[src/rtl/output_drain_scheduler_if.sv]
// Result-stream bundle between the ODS producer/controller, the host port and the drain scheduler.
interface output_drain_scheduler_if #(
  parameter int DATA_WIDTH = 32,
  parameter int DEPTH      = 8
);
  localparam int OCC_W = $clog2(DEPTH) + 1;

  logic                  in_valid;
  logic [DATA_WIDTH-1:0] in_data;
  logic [31:0]           in_x;
  logic [31:0]           in_y;
  logic [31:0]           in_ch;
  logic                  clear;
  logic                  flush_req;
  logic                  stall;
  logic                  flush_done;
  logic                  out_valid;
  logic                  out_ready;
  logic [DATA_WIDTH-1:0] out_data;
  logic [31:0]           out_x;
  logic [31:0]           out_y;
  logic [31:0]           out_ch;
  logic [OCC_W-1:0]      occupancy;
  logic                  overflow;

  modport slave (
    input  in_valid, in_data, in_x, in_y, in_ch, clear, flush_req, out_ready,
    output stall, flush_done, out_valid, out_data, out_x, out_y, out_ch, occupancy, overflow
  );

  modport master (
    output in_valid, in_data, in_x, in_y, in_ch, clear, flush_req, out_ready,
    input  stall, flush_done, out_valid, out_data, out_x, out_y, out_ch, occupancy, overflow
  );
endinterface

[src/rtl/output_drain_scheduler.sv]
// Tagged-result FIFO between the ODS stream and the host port, with almost-full stall
// and an end-of-layer flush sequence reporting completion via a one-cycle flush_done.
module output_drain_scheduler #(
  parameter int DATA_WIDTH = 32,
  parameter int DEPTH      = 8,
  parameter int AF_MARGIN  = 3
) (
  input  logic                    clk,
  input  logic                    arst_n_in,
  output_drain_scheduler_if.slave bus
);
  localparam int PTR_W = $clog2(DEPTH);
  localparam int OCC_W = PTR_W + 1;

  typedef enum logic [1:0] {IDLE, FILL, FLUSH} state_t;

  state_t                r_state;
  logic [PTR_W-1:0]      r_wr_ptr;
  logic [PTR_W-1:0]      r_rd_ptr;
  logic [OCC_W-1:0]      r_occ;
  logic                  r_overflow;
  logic                  r_flush_done;
  logic [DATA_WIDTH-1:0] r_mem_data [DEPTH];
  logic [31:0]           r_mem_x    [DEPTH];
  logic [31:0]           r_mem_y    [DEPTH];
  logic [31:0]           r_mem_ch   [DEPTH];

  logic             w_empty;
  logic             w_full;
  logic             w_pop;
  logic             w_push;
  logic [OCC_W-1:0] w_occ_next;

  assign w_empty = (r_occ == '0);
  assign w_full  = (r_occ == OCC_W'(DEPTH));
  assign w_pop   = !w_empty && bus.out_ready;
  assign w_push  = bus.in_valid && (!w_full || w_pop);

  always_comb begin
    w_occ_next = r_occ;
    case ({w_push, w_pop})
      2'b10:   w_occ_next = r_occ + OCC_W'(1);
      2'b01:   w_occ_next = r_occ - OCC_W'(1);
      default: w_occ_next = r_occ;
    endcase
  end

  always_ff @(posedge clk) begin
    if (w_push && !bus.clear) begin
      r_mem_data[r_wr_ptr] <= bus.in_data;
      r_mem_x[r_wr_ptr]    <= bus.in_x;
      r_mem_y[r_wr_ptr]    <= bus.in_y;
      r_mem_ch[r_wr_ptr]   <= bus.in_ch;
    end
  end

  always_ff @(posedge clk or negedge arst_n_in) begin
    if (!arst_n_in) begin
      r_state      <= IDLE;
      r_wr_ptr     <= '0;
      r_rd_ptr     <= '0;
      r_occ        <= '0;
      r_overflow   <= 1'b0;
      r_flush_done <= 1'b0;
    end else if (bus.clear) begin
      r_state      <= IDLE;
      r_wr_ptr     <= '0;
      r_rd_ptr     <= '0;
      r_occ        <= '0;
      r_overflow   <= 1'b0;
      r_flush_done <= 1'b0;
    end else begin
      r_flush_done <= 1'b0;
      r_occ        <= w_occ_next;
      if (w_push) r_wr_ptr <= r_wr_ptr + PTR_W'(1);
      if (w_pop)  r_rd_ptr <= r_rd_ptr + PTR_W'(1);
      if (bus.in_valid && !w_push) r_overflow <= 1'b1;

      case (r_state)
        IDLE: begin
          // An idle, empty buffer with nothing arriving completes the flush immediately.
          if (bus.flush_req) begin
            if (w_empty && !bus.in_valid) r_flush_done <= 1'b1;
            else                          r_state      <= FLUSH;
          end else if (w_push) begin
            r_state <= FILL;
          end
        end
        FILL: begin
          if (bus.flush_req)           r_state <= FLUSH;
          else if (w_occ_next == '0)   r_state <= IDLE;
        end
        FLUSH: begin
          if (w_empty && !bus.in_valid) begin
            r_state      <= IDLE;
            r_flush_done <= 1'b1;
          end
        end
        default: r_state <= IDLE;
      endcase
    end
  end

  assign bus.stall      = (r_occ >= OCC_W'(DEPTH - AF_MARGIN)) || (r_state == FLUSH);
  assign bus.flush_done = r_flush_done;
  assign bus.occupancy  = r_occ;
  assign bus.overflow   = r_overflow;
  assign bus.out_valid  = !w_empty;
  assign bus.out_data   = w_empty ? '0 : r_mem_data[r_rd_ptr];
  assign bus.out_x      = w_empty ? '0 : r_mem_x[r_rd_ptr];
  assign bus.out_y      = w_empty ? '0 : r_mem_y[r_rd_ptr];
  assign bus.out_ch     = w_empty ? '0 : r_mem_ch[r_rd_ptr];
endmodule

[src/flat_wrapper.sv]
// flat-port wrapper written by rule: the top's interface ports become plain ports
module output_drain_scheduler_flat 
#(
  parameter int DATA_WIDTH = 32,
  parameter int DEPTH      = 8,
  parameter int AF_MARGIN  = 3
)
  (clk, arst_n_in, bus_in_valid, bus_in_data, bus_in_x, bus_in_y, bus_in_ch, bus_clear, bus_flush_req, bus_out_ready, bus_stall, bus_flush_done, bus_out_valid, bus_out_data, bus_out_x, bus_out_y, bus_out_ch, bus_occupancy, bus_overflow);
  output_drain_scheduler_if #(.DATA_WIDTH(DATA_WIDTH), .DEPTH(DEPTH)) bus_i ();
  input  logic clk;
  input  logic arst_n_in;
  input wire logic [$bits(bus_i.in_valid)-1:0] bus_in_valid;
  input wire logic [$bits(bus_i.in_data)-1:0] bus_in_data;
  input wire logic [$bits(bus_i.in_x)-1:0] bus_in_x;
  input wire logic [$bits(bus_i.in_y)-1:0] bus_in_y;
  input wire logic [$bits(bus_i.in_ch)-1:0] bus_in_ch;
  input wire logic [$bits(bus_i.clear)-1:0] bus_clear;
  input wire logic [$bits(bus_i.flush_req)-1:0] bus_flush_req;
  input wire logic [$bits(bus_i.out_ready)-1:0] bus_out_ready;
  output wire logic [$bits(bus_i.stall)-1:0] bus_stall;
  output wire logic [$bits(bus_i.flush_done)-1:0] bus_flush_done;
  output wire logic [$bits(bus_i.out_valid)-1:0] bus_out_valid;
  output wire logic [$bits(bus_i.out_data)-1:0] bus_out_data;
  output wire logic [$bits(bus_i.out_x)-1:0] bus_out_x;
  output wire logic [$bits(bus_i.out_y)-1:0] bus_out_y;
  output wire logic [$bits(bus_i.out_ch)-1:0] bus_out_ch;
  output wire logic [$bits(bus_i.occupancy)-1:0] bus_occupancy;
  output wire logic [$bits(bus_i.overflow)-1:0] bus_overflow;
  assign bus_i.in_valid = bus_in_valid;
  assign bus_i.in_data = bus_in_data;
  assign bus_i.in_x = bus_in_x;
  assign bus_i.in_y = bus_in_y;
  assign bus_i.in_ch = bus_in_ch;
  assign bus_i.clear = bus_clear;
  assign bus_i.flush_req = bus_flush_req;
  assign bus_i.out_ready = bus_out_ready;
  assign bus_stall = bus_i.stall;
  assign bus_flush_done = bus_i.flush_done;
  assign bus_out_valid = bus_i.out_valid;
  assign bus_out_data = bus_i.out_data;
  assign bus_out_x = bus_i.out_x;
  assign bus_out_y = bus_i.out_y;
  assign bus_out_ch = bus_i.out_ch;
  assign bus_occupancy = bus_i.occupancy;
  assign bus_overflow = bus_i.overflow;
  output_drain_scheduler #(.DATA_WIDTH(DATA_WIDTH), .DEPTH(DEPTH), .AF_MARGIN(AF_MARGIN)) u_core (.clk(clk), .arst_n_in(arst_n_in), .bus(bus_i));
endmodule
[config.mk]
export PLATFORM = asap7
export DESIGN_NAME = output_drain_scheduler_flat
export DESIGN_NICKNAME = d
export VERILOG_FILES = /design/src/rtl/output_drain_scheduler_if.sv /design/src/rtl/output_drain_scheduler.sv /design/src/flat_wrapper.sv
export SDC_FILE = /design/constraint.sdc
export NUM_CORES = 1
export LEC_CHECK = 0
export ABC_CLOCK_PERIOD_IN_PS = 560
export BUFFER_PORTS_ARGS = -buffer_cell BUFx2_ASAP7_75t_R
export CELL_PAD_IN_SITES_DETAIL_PLACEMENT = 0
export CELL_PAD_IN_SITES_GLOBAL_PLACEMENT = 1
export CORE_UTILIZATION = 25
export CORNER = WC
export CTS_BUF_LIST = BUFx16f_ASAP7_75t_R
export CTS_CLUSTER_SIZE = 24
export DETAILED_ROUTE_END_ITERATION = 8
export PLACE_DENSITY = 0.5
export SLEW_MARGIN = 10
export SYNTH_ARGS = -nofsm -noshare
export SYNTH_HDL_FRONTEND = slang
export SYNTH_SLANG_ARGS = --single-unit
[constraint.sdc]
# times in ps, capacitances in fF
create_clock -name clk -period 560 [get_ports clk]
set_clock_uncertainty 5 [all_clocks]
set_input_delay 56 -clock clk [delete_from_list [all_inputs] [get_ports clk]]
set_output_delay 56 -clock clk [all_outputs]
set_load 1 [all_outputs]
==> impl_metrics.tcl, run 1 <==
set metrics [dict create \
    worst-setup-path-type "flop to output port" \
    mappedNetlistArea_um2 695.8 \
    grt_max_degree 60 \
    holdCritPathClass "input pin to flop" \
    hold_ws_ps 22.19 \
    drtIter0Drc 892 \
    worst_setup_path_end_kind "output port" \
    cts_tree "done" \
    p_leak_nw 9602 \
    p_per_area_mw_per_mm2 7992 \
    yosys.area_share.simple_pct 24.76 \
    die_area_mm2 0.002998 \
    avg_cell_area_syn_um2 0.1249 \
    layout_worst_path_cycle_share_pct 113.4 \
    h_tree_depth 3 \
    rsz0062_at_grt "true" \
    report.final.setup_viol 129 \
    ys.warnings.count 1 \
    seq_area_frac_synth_pct 43.68 \
    initial_utilization_pct 25.08 \
    first_pass_grt_wire_length_mm 27.51 \
    route.final.wire_length_mm 19.17 \
    min_period_ps 635.2 \
    start_kind "flop" \
    hold_viol 0 \
    area_growth_pct 11.78 \
    synth.top_cell.area_share_pct 42.91 \
    post_route_antenna_net_violation_count 0 \
    dominantRegCellSynth "DFFHQNx1_ASAP7_75t_R" \
    synth_xor_area_share_pct 0.1152 \
    count_of_cell_types_in_the_netlist 31 \
    synth-compound-area-share_pct 22.15 \
    fmaxAchievable_mhz 1574 \
    antenna_cells 0 \
    library_cell_with_the_highest_instance_count_after_synthesis "DFFHQNx1_ASAP7_75t_R" \
    violations "negative setup slack" \
    routedWlPerCell_um 2.870 \
    die_width_um 54.76 \
    post_synth_most_frequent_cells "1024 x DFFHQNx1_ASAP7_75t_R, 889 x AO21x1_ASAP7_75t_R, 770 x NOR2x1_ASAP7_75t_R" \
    drcViolationCount 0 \
    first_global_vias 43380 \
    synth_area_leaders "DFFHQNx1_ASAP7_75t_R 43%, AO21x1_ASAP7_75t_R 11%, NOR2x1_ASAP7_75t_R 9.7%, OA211x2_ASAP7_75t_R 8.7%, NAND2x1_ASAP7_75t_R 8.2%" \
    worst_pin_slew_ps 249.0 \
    timing.critical_path.fanout_max 34 \
    clk_pin_slew_worst_paths_ps 23 \
    arrival_ps 574 \
    hpwl_mm 11.85 \
    finalWeightedCongestion 0.5438 \
    tritoncts.num_buffers 67 \
    global_route.usage.total_pct 7.398 \
    fp.coreArea_mm2 0.002775 \
    buffer_ports.inserted 269 \
    fillerInstances 12610 \
    max_cap_viol_count 0 \
    ir_worst_vdd_mv 2.757 \
    cts_buffer_depth 3 \
    post-route-util_pct 28.03 \
    main_combinational_cell_family_by_area_after_synthesis "simple AND/OR/NAND/NOR gates" \
    status "finished, violations left" \
    post_route_cells_drive_above_1_share_pct 27.59 \
    syn_inst 5570 \
    worst_skew_pair.late_latency_ps 129 \
    rows 195 \
    fin_nets 6179 \
    post-place-ws_ps 20.09 \
    timing_max_transition_violations_final 0 \
    root_buffer "BUFx16f_ASAP7_75t_R" \
    io_pins 270 \
    drt-pass1-iter-count 4 \
    asyncSetResetFlopFracSynth_pct 1.349 \
    via_count 49400 \
    chipHeight_um 54.76 \
    via_per_inst 7.395 \
    grt.overflow.total 0 \
    cts_sinks 1038 \
    relSlewSlack_pct 22.19 \
    synthDominantAreaCellType "DFFHQNx1_ASAP7_75t_R" \
    regToRegSetupSlack_ps 18 \
    min_setup_slack_post_route_ps -75.16 \
    ys_seq_elements 1038 \
    setup-tns-final_ps -7590 \
    critPathRequiredTime_ps 499 \
    adder_and_majority_gate_portion_of_the_synthesized_area_pct 0.02934 \
]
==> metal layers <==
layer  part of all wire [%]  wire (um)  track usage (%)
M3                       46       8803            14.38
M4                      5.0        960            1.295
M7                        0          0                0
M6                        0          0                0
M2                       47       9053            19.15
M5                      1.9        357            1.219
==> critical path: stages, from the launching register on <==
cell                     delay [ps]
DFFASRHQNx1_ASAP7_75t_R          92
BUFx2_ASAP7_75t_R                48
INVx8_ASAP7_75t_R                29
BUFx10_ASAP7_75t_R               55
OA211x2_ASAP7_75t_R              75
OR3x1_ASAP7_75t_R                48
AND3x1_ASAP7_75t_R               36
BUFx2_ASAP7_75t_R                36
==> placed cells by master (no fill, tap or decap), types with 2 or more instances in the layout <==
cell type,instances
AO21x2_ASAP7_75t_R,10
TIEHIx1_ASAP7_75t_R,14
OA21x2_ASAP7_75t_R,137
INVx2_ASAP7_75t_R,18
AND3x1_ASAP7_75t_R,237
BUFx12f_ASAP7_75t_R,34
BUFx2_ASAP7_75t_R,633
BUFx4f_ASAP7_75t_R,9
OR2x2_ASAP7_75t_R,5
BUFx10_ASAP7_75t_R,4
INVx8_ASAP7_75t_R,3
NAND2x2_ASAP7_75t_R,9
OA211x2_ASAP7_75t_R,518
DFFHQNx1_ASAP7_75t_R,1024
OR4x1_ASAP7_75t_R,4
OA31x2_ASAP7_75t_R,2
BUFx6f_ASAP7_75t_R,74
BUFx4_ASAP7_75t_R,2
INVx6_ASAP7_75t_R,3
AO21x1_ASAP7_75t_R,889
INVx3_ASAP7_75t_R,6
AND4x1_ASAP7_75t_R,4
OR3x1_ASAP7_75t_R,259
BUFx16f_ASAP7_75t_R,75
INVx4_ASAP7_75t_R,2
NOR2x1_ASAP7_75t_R,770
AND3x2_ASAP7_75t_R,28
XNOR2x2_ASAP7_75t_R,4
AND2x2_ASAP7_75t_R,6
BUFx5_ASAP7_75t_R,29
BUFx3_ASAP7_75t_R,66
INVx1_ASAP7_75t_R,551
DFFASRHQNx1_ASAP7_75t_R,14
NAND2x1_ASAP7_75t_R,641
==> final timing paths <==
kind                       depth (start not counted)                  endpoint                     start
max                                                7             bus_out_x[16]        u_core.r_rd_ptr[1]
min                                                4      u_core.r_mem_y[2][9]               bus_in_y[9]
max reg2reg                                        8    u_core.r_mem_ch[6][18]   u_core.bus.occupancy[3]
min reg2reg                                        2  u_core.r_mem_data[1][24]  u_core.r_mem_data[1][24]
max in group asynchronous                          5        u_core.r_rd_ptr[2]                 arst_n_in
min in group asynchronous                          5       u_core.bus.overflow                 arst_n_in
==> state kept, by name, indices dropped and copies added, names as in the netlist <==
| register | cells |
|---|---|
| u_core.r_mem_ch | 256 |
| u_core.r_mem_data | 256 |
| u_core.r_mem_x | 256 |
| u_core.r_mem_y | 256 |
| u_core.bus.occupancy | 4 |
| u_core.r_rd_ptr | 3 |
| u_core.r_wr_ptr | 3 |
| u_core.r_state | 2 |
| u_core.bus.flush_done | 1 |
| u_core.bus.overflow | 1 |
==> kinds of logic after synthesis <==
kind of cell	Yosys count
DFF	1038
xor gates and xnor gates	5
buffers and inverters	1000
other	1
and+or+nand+nor	1966
AOI/OAI and AO/OA	1559
adders and majority gates	1
==> timing repair <==
action,in CTS,in global routing
gates cloned,4,5
pin swaps,10,18
setup buffers,3,4
endpoints found under the setup margin,129,130
hold buffers,323,0
endpoints found under the hold margin,1042,0
gates resized for setup,178,68
==> metrics by stage <==
| step | instance area [um^2] | std cells | total power, mW |
|---|---|---|---|
| global placement | 717.9 | 6223 | 4.781 |
| global route | 777.8 | 6680 | 6.457 |
| finish | 777.8 | 6680 | 6.216 |
| CTS | 774.2 | 6671 | 6.242 |
| floorplan | 696.4 | 5583 | 4.301 |
| detailed placement | 717.9 | 6223 | 4.777 |
==> area by class of cell <==
type                       instances  area, um^2  area share, %
multi-input combinational       3531       328.3          42.21
sequential                      1038       303.9          39.07
timing repair buffer             855       78.22          10.06
inverter                         536       23.66          3.042
clock buffer                      72       23.09          2.969
tap                              587       17.12          2.201
clock inverter                    46       2.799         0.3599
tie                               14      0.6124        0.07873
timing repair inverter             1     0.08748        0.01125
==> report_power, final <==
group / switching [mW] / internal (mW)
Combinational: 0.994 / 1.23
Sequential: 0.248 / 2.38
Clock: 0.654 / 0.708
No activity file was read; power rests on OpenSTA's default activity.
==> inputs of run 2 (changes only) <==
--- a/config.mk
+++ b/config.mk
@@ -12,9 +12,10 @@
 export CORE_UTILIZATION = 25
 export CORNER = WC
 export CTS_BUF_LIST = BUFx16f_ASAP7_75t_R
-export CTS_CLUSTER_SIZE = 24
+export CTS_CLUSTER_SIZE = 12
 export DETAILED_ROUTE_END_ITERATION = 8
 export PLACE_DENSITY = 0.5
+export SETUP_SLACK_MARGIN = 5.0
 export SLEW_MARGIN = 10
 export SYNTH_ARGS = -nofsm -noshare
 export SYNTH_HDL_FRONTEND = slang
==> run 2 against run 1 <==
Against the previous run:
- the flow still finishes with violations (negative setup slack)
- clock-buffer cell count is 26 higher
- die area unchanged
- maximum frequency shrank 1.3%
- total power up 4.6%
- combinational power about the same
- sequential share of layout area down 0.56 points
- global-route usage hardly changed
- setup slack worse by 8.4 ps
- cell area grew 1.4%
- via count up 0.36%
- first-iteration DRC count up 7.6%
- highest routed layer unchanged
==> impl_metrics.tcl, run 2 (synthesized netlist as in run 1, its figures left out) <==
set metrics [dict create \
    post-place-ws_ps 20.09 \
    route.final.wire_length_mm 19.11 \
    finalWeightedCongestion 0.5438 \
    layout_worst_path_cycle_share_pct 114.9 \
    fp.coreArea_mm2 0.002775 \
    grt.overflow.total 0 \
    routed-wl-m4_um 972 \
    area_growth_pct 13.39 \
    worst_pin_slew_ps 250.2 \
    drtIter0Drc 960 \
    ir_worst_vdd_mv 3.598 \
    chipHeight_um 54.76 \
    rsz0062_at_grt "true" \
    fillerInstances 12610 \
    wl_m3_mm 8.787 \
    root_buffer "BUFx16f_ASAP7_75t_R" \
    h_tree_depth 3 \
    cts_buffer_depth 3 \
    worst_setup_path_end_kind "output port" \
    clk_pin_slew_worst_paths_ps 19 \
    max_cap_viol_count 0 \
    violations "negative setup slack" \
    initial_utilization_pct 25.08 \
    buffer_ports.inserted 269 \
    cpLargestDelayFamily "buffers and inverters" \
    tritoncts.num_buffers 96 \
    first_pass_grt_wire_length_mm 27.51 \
    min_period_ps 643.5 \
    arrival_ps 583 \
    crit_path_frequent_cell "BUFx12f_ASAP7_75t_R" \
    cts_sinks 1038 \
    routedWlPerCell_um 2.839 \
    post-route-util_pct 28.43 \
    first_global_vias 44140 \
    via_count 49580 \
    status "finished, violations left" \
    report.final.setup_viol 129 \
    relSlewSlack_pct 21.82 \
    start_kind "flop" \
    p_per_area_mw_per_mm2 8238 \
    hpwl_mm 11.85 \
    critical_path.slowest_cell "DFFASRHQNx1_ASAP7_75t_R" \
    worst_path_largest_cell_delay_ps 85 \
    worst_skew_pair.late_latency_ps 134 \
    die_area_mm2 0.002998 \
    via_per_inst 7.365 \
    grt_max_degree 60 \
    path_cells "BUFx10 -> BUFx12f -> BUFx12f -> NAND2x1 -> OA211x2 -> OR3x1 -> AND3x1 -> BUFx3" \
    layout_commonest_cell "DFFHQNx1_ASAP7_75t_R" \
    timing_max_transition_violations_final 0 \
    timing.critical_path.fanout_max 22 \
    post-place-cells 6223 \
    critPathBufInv 4 \
    hold_viol 0 \
    die_width_um 54.76 \
    holdCritPathClass "input pin to flop" \
    setup-tns-final_ps -8556 \
    antenna_cells 0 \
    drt-pass1-iter-count 5 \
    routedLengthm2_mm 8.957 \
    post_route_antenna_net_violation_count 0 \
    min_setup_slack_post_route_ps -83.51 \
    worst-setup-path-type "flop to output port" \
    io_pins 270 \
    critPathRequiredTime_ps 499 \
    global_route.usage.total_pct 7.359 \
    highest_count_cells_in_the_layout_ignoring_fill_and_taps "1024 x DFFHQNx1_ASAP7_75t_R, 889 x AO21x1_ASAP7_75t_R, 770 x NOR2x1_ASAP7_75t_R" \
    post_route_cells_drive_above_1_share_pct 28.14 \
    fin_area_um2 789.0 \
    rows 195 \
    fin_nets 6268 \
    p_leak_nw 9821 \
    postPlaceCellArea_um2 717.9 \
    cts_tree "done" \
    drcViolationCount 0 \
    layoutNonFillerInstCount 6731 \
    fmaxAchievable_mhz 1554 \
]
[run 2: cell types whose count changed in the layout (fill, tap and decap cells not counted), sizes merged]
cell	before	now
BUF	927	1013
INV	583	545
CKINVDC	0	3
[run 2: path summary, 6_finish.rpt]
check                                         startpoint                       end  slack (ps)  cells after the start
max in group asynchronous                      arst_n_in        u_core.r_wr_ptr[0]         482                      5
worst max register to register   u_core.bus.occupancy[3]     u_core.r_mem_ch[5][4]          19                      7
worst max-delay path                  u_core.r_rd_ptr[0]           bus_out_data[5]         -84                      8
min in group asynchronous                      arst_n_in       u_core.bus.overflow          25                      5
worst min-delay path                     bus_in_data[12]  u_core.r_mem_data[7][12]          22                      4
worst min register to register  u_core.r_mem_data[1][24]  u_core.r_mem_data[1][24]          91                      2
[run 2: worst min-delay path, delay by kind of cell]
| family | cells | cell delay [ps] |
|---|---|---|
| compound gates | 1 | 35 |
| buf+inv | 3 | 89 |
[run 2: through the flow]
step / power, mW / hold WS [ps]
global placement: 4.781 / 74.19
detailed placement: 4.777 / 74.33
finish: 6.499 / 22.30
global route: 6.746 / 10.41
floorplan: 4.301 / 22.75
CTS: 6.526 / 0.02397
[run 2: area by class of cell]
class | instances | area, um^2 | share of cell area [%]
Clock buffer | 98 | 31.43 | 3.984
Clock inverter | 11 | 1.852 | 0.2347
Inverter | 536 | 23.63 | 2.996
Multi-Input combinational cell | 3531 | 328.0 | 41.57
Sequential cell | 1038 | 303.9 | 38.52
Tap cell | 587 | 17.12 | 2.169
Tie cell | 14 | 0.6124 | 0.07761
Timing Repair Buffer | 915 | 82.36 | 10.44
Timing Repair inverter | 1 | 0.08748 | 0.01109
[run 2: layer usage]
| layer | up-vias | GRT usage (%) | share of wire [%] |
|---|---|---|---|
| M7 | - | 0 | 0 |
| M6 | 0 | 0 | 0 |
| M5 | 0 | 1.160 | 2.0 |
| M4 | 301 | 1.465 | 5.1 |
| M3 | 1715 | 14.44 | 46 |
| M2 | 28110 | 18.76 | 47 |
| M1 | 19460 | - | - |
[run 2: what timing repair did]
| action | CTS | global route |
|---|---|---|
| pin swaps | 9 | 14 |
| endpoints found under the hold margin | 1042 | 0 |
| hold buffers | 388 | 0 |
| gates cloned | 2 | 4 |
| setup buffers | 2 | 3 |
| gates resized for setup | 137 | 83 |
| setup endpoints to repair | 129 | 153 |
[run 2: power breakdown]
group	total, mW	leakage, nW	internal (mW)	switching (mW)
sequential	2.64	3330	2.39	0.248
combinational	2.23	5770	1.23	0.995
clock	1.63	717	0.943	0.690
==> inputs of run 3 (changes only) <==
--- a/config.mk
+++ b/config.mk
@@ -14,6 +14,7 @@
 export CTS_BUF_LIST = BUFx16f_ASAP7_75t_R
 export CTS_CLUSTER_SIZE = 12
 export DETAILED_ROUTE_END_ITERATION = 8
+export GPL_ROUTABILITY_DRIVEN = 0
 export PLACE_DENSITY = 0.5
 export SETUP_SLACK_MARGIN = 5.0
 export SLEW_MARGIN = 10
==> constraint.sdc (replaced) <==
# times in ps, capacitances in fF
create_clock -name clk -period 560 [get_ports clk]
set_clock_uncertainty 5 [all_clocks]
set_input_delay 56 -clock clk [delete_from_list [all_inputs] [get_ports clk]]
set_output_delay 56 -clock clk [all_outputs]
set_load 5 [all_outputs]
==> run 3 against run 2 <==
Against the previous run:
- the flow still finishes with violations (negative setup slack)
- clock power hardly changed
- first-iteration DRC count is 9.5% lower
- sequential cell count stayed put
- critical endpoint is now bus_out_data[2]
- largest power group is now combinational logic
==> impl_metrics.tcl, run 3 (synthesized netlist as in run 1, its figures left out) <==
set metrics [dict create \
    status "finished, violations left" \
    violations "negative setup slack" \
    critPathRequiredTime_ps 499 \
    hpwl_mm 11.94 \
    start_kind "flop" \
    worst_skew_pair.late_latency_ps 132 \
    post_route_antenna_net_violation_count 0 \
    root_buffer "BUFx16f_ASAP7_75t_R" \
    die_width_um 54.76 \
    clk_pin_slew_worst_paths_ps 18 \
    max_cap_viol_count 0 \
    drt-pass1-iter-count 4 \
    worst_path_largest_cell_delay_ps 91 \
    grt.overflow.total 0 \
    total_power_mw 6.963 \
    min_setup_slack_post_route_ps -90.56 \
    chipHeight_um 54.76 \
    p_per_area_mw_per_mm2 8625 \
    routedWlPerCell_um 2.894 \
    critical_path.slowest_cell "DFFASRHQNx1_ASAP7_75t_R" \
    area_growth_pct 16.03 \
    drcViolationCount 0 \
    post_route_cells_drive_above_1_share_pct 29.48 \
    layout_commonest_cell "DFFHQNx1_ASAP7_75t_R" \
    route.final.wire_length_mm 19.75 \
    timing.critical_path.fanout_max 16 \
    layoutNonFillerInstCount 6822 \
    highest_count_cells_in_the_layout_ignoring_fill_and_taps "1024 x DFFHQNx1_ASAP7_75t_R, 889 x AO21x1_ASAP7_75t_R, 770 x NOR2x1_ASAP7_75t_R" \
    min_period_ps 650.6 \
    cts_sinks 1038 \
    via_count 50540 \
    die_area_mm2 0.002998 \
    first_pass_grt_wire_length_mm 27.89 \
    tritoncts.num_buffers 96 \
    hold_viol 0 \
    crit_path_frequent_cell "BUFx6f_ASAP7_75t_R" \
    worst_setup_path_end_kind "output port" \
    post-route-util_pct 29.10 \
    drtIter0Drc 869 \
    cts_buffer_depth 3 \
    report.final.setup_viol 132 \
    fp.coreArea_mm2 0.002775 \
    worst-setup-path-type "flop to output port" \
    h_tree_depth 3 \
    arrival_ps 590 \
    first_global_vias 44750 \
    global_route.usage.total_pct 7.472 \
    rsz0062_at_grt "true" \
    p_leak_nw 10350 \
    layout_worst_path_cycle_share_pct 116.2 \
    relSlewSlack_pct 25.57 \
    via_per_inst 7.409 \
    post-place-cells 6244 \
    grt_max_degree 54 \
    antenna_cells 0 \
    critPathBufInv 5 \
    initial_utilization_pct 25.08 \
    worst_pin_slew_ps 238.2 \
    ir_worst_vdd_mv 3.663 \
    fmaxAchievable_mhz 1537 \
    rows 195 \
    timing_max_transition_violations_final 0 \
    holdCritPathClass "input pin to flop" \
    buffer_ports.inserted 269 \
    path_cells "BUFx6f -> BUFx12f -> BUFx6f -> BUFx4f -> OA211x2 -> OR3x1 -> AND3x1 -> BUFx2" \
    io_pins 270 \
    cts_tree "done" \
    fin_nets 6363 \
    post-place-ws_ps -0.1888 \
    cpLargestDelayFamily "buffers and inverters" \
]
-- run 3: changes by cell type in the layout (fill, tap and decap cells not counted), sizes merged --
cell     previous run  this run
BUF              1013      1108
CKINVDC             3         2
INV               545       542
-- run 3: worst reg2reg max path, stage delays in order, from the launching register on --
cell                     delay [ps]
DFFASRHQNx1_ASAP7_75t_R         117
AND3x2_ASAP7_75t_R               51
AO21x1_ASAP7_75t_R               43
OR5x1_ASAP7_75t_R                99
BUFx6f_ASAP7_75t_R               50
BUFx6f_ASAP7_75t_R               85
NAND2x1_ASAP7_75t_R              50
OA21x2_ASAP7_75t_R               35
-- run 3: path summary, 6_finish.rpt --
kind	from	to	slack (ps)	cells after the start
max	u_core.r_rd_ptr[0]	bus_out_data[2]	-91	8
min	bus_in_x[19]	u_core.r_mem_x[3][19]	24	4
max reg2reg	u_core.bus.occupancy[2]	u_core.r_mem_data[4][20]	-3	7
min reg2reg	u_core.r_mem_data[1][5]	u_core.r_mem_data[1][5]	91	2
max in group asynchronous	arst_n_in	u_core.r_rd_ptr[1]	462	6
min in group asynchronous	arst_n_in	u_core.bus.overflow	43	6
-- run 3: final cells by class --
| cell class | instances | area (um^2) |
|---|---|---|
| Clock buffer | 98 | 31.43 |
| Clock inverter | 7 | 1.094 |
| Fill cell | 12630 | 1968 |
| Inverter | 536 | 23.65 |
| Multi-Input combinational cell | 3531 | 328.2 |
| Sequential cell | 1038 | 303.9 |
| Tap cell | 587 | 17.12 |
| Tie cell | 14 | 0.6124 |
| Timing Repair Buffer | 1010 | 101.3 |
| Timing Repair inverter | 1 | 0.05832 |
-- run 3: repair_timing --
| item | CTS | global route |
|---|---|---|
| setup buffers | 16 | 20 |
| pin swaps | 1 | 31 |
| endpoints found under the setup margin | 129 | 179 |
| hold buffers | 399 | 0 |
| resized for setup | 255 | 253 |
| gates cloned | 12 | 27 |
| endpoints found under the hold margin | 1042 | 0 |
-- run 3: routing by layer --
metal	vias up	track usage, %	routed length (um)
M4	323	1.455	1041
M5	0	1.196	398
M1	19640	-	-
M3	1809	14.65	9174
M2	28770	19.08	9132
M6	0	0	0
M7	-	0	0
-- run 3: report_power, final --
| part | internal [mW] | switching (mW) |
|---|---|---|
| sequential | 2.39 | 0.250 |
| clock | 0.937 | 0.679 |
| combinational | 1.42 | 1.28 |
-- run 3: through the flow --
stage,hold slack (ps),TNS [ps],cell area (um^2)
after global placement,71.52,0,720.3
after global routing,11.14,-13222,807.4
after floorplan,22.75,0,696.4
after CTS,0.1634,-12736,793.8
final,23.96,-9248,807.4
after detailed placement,72.91,-0.1888,720.3
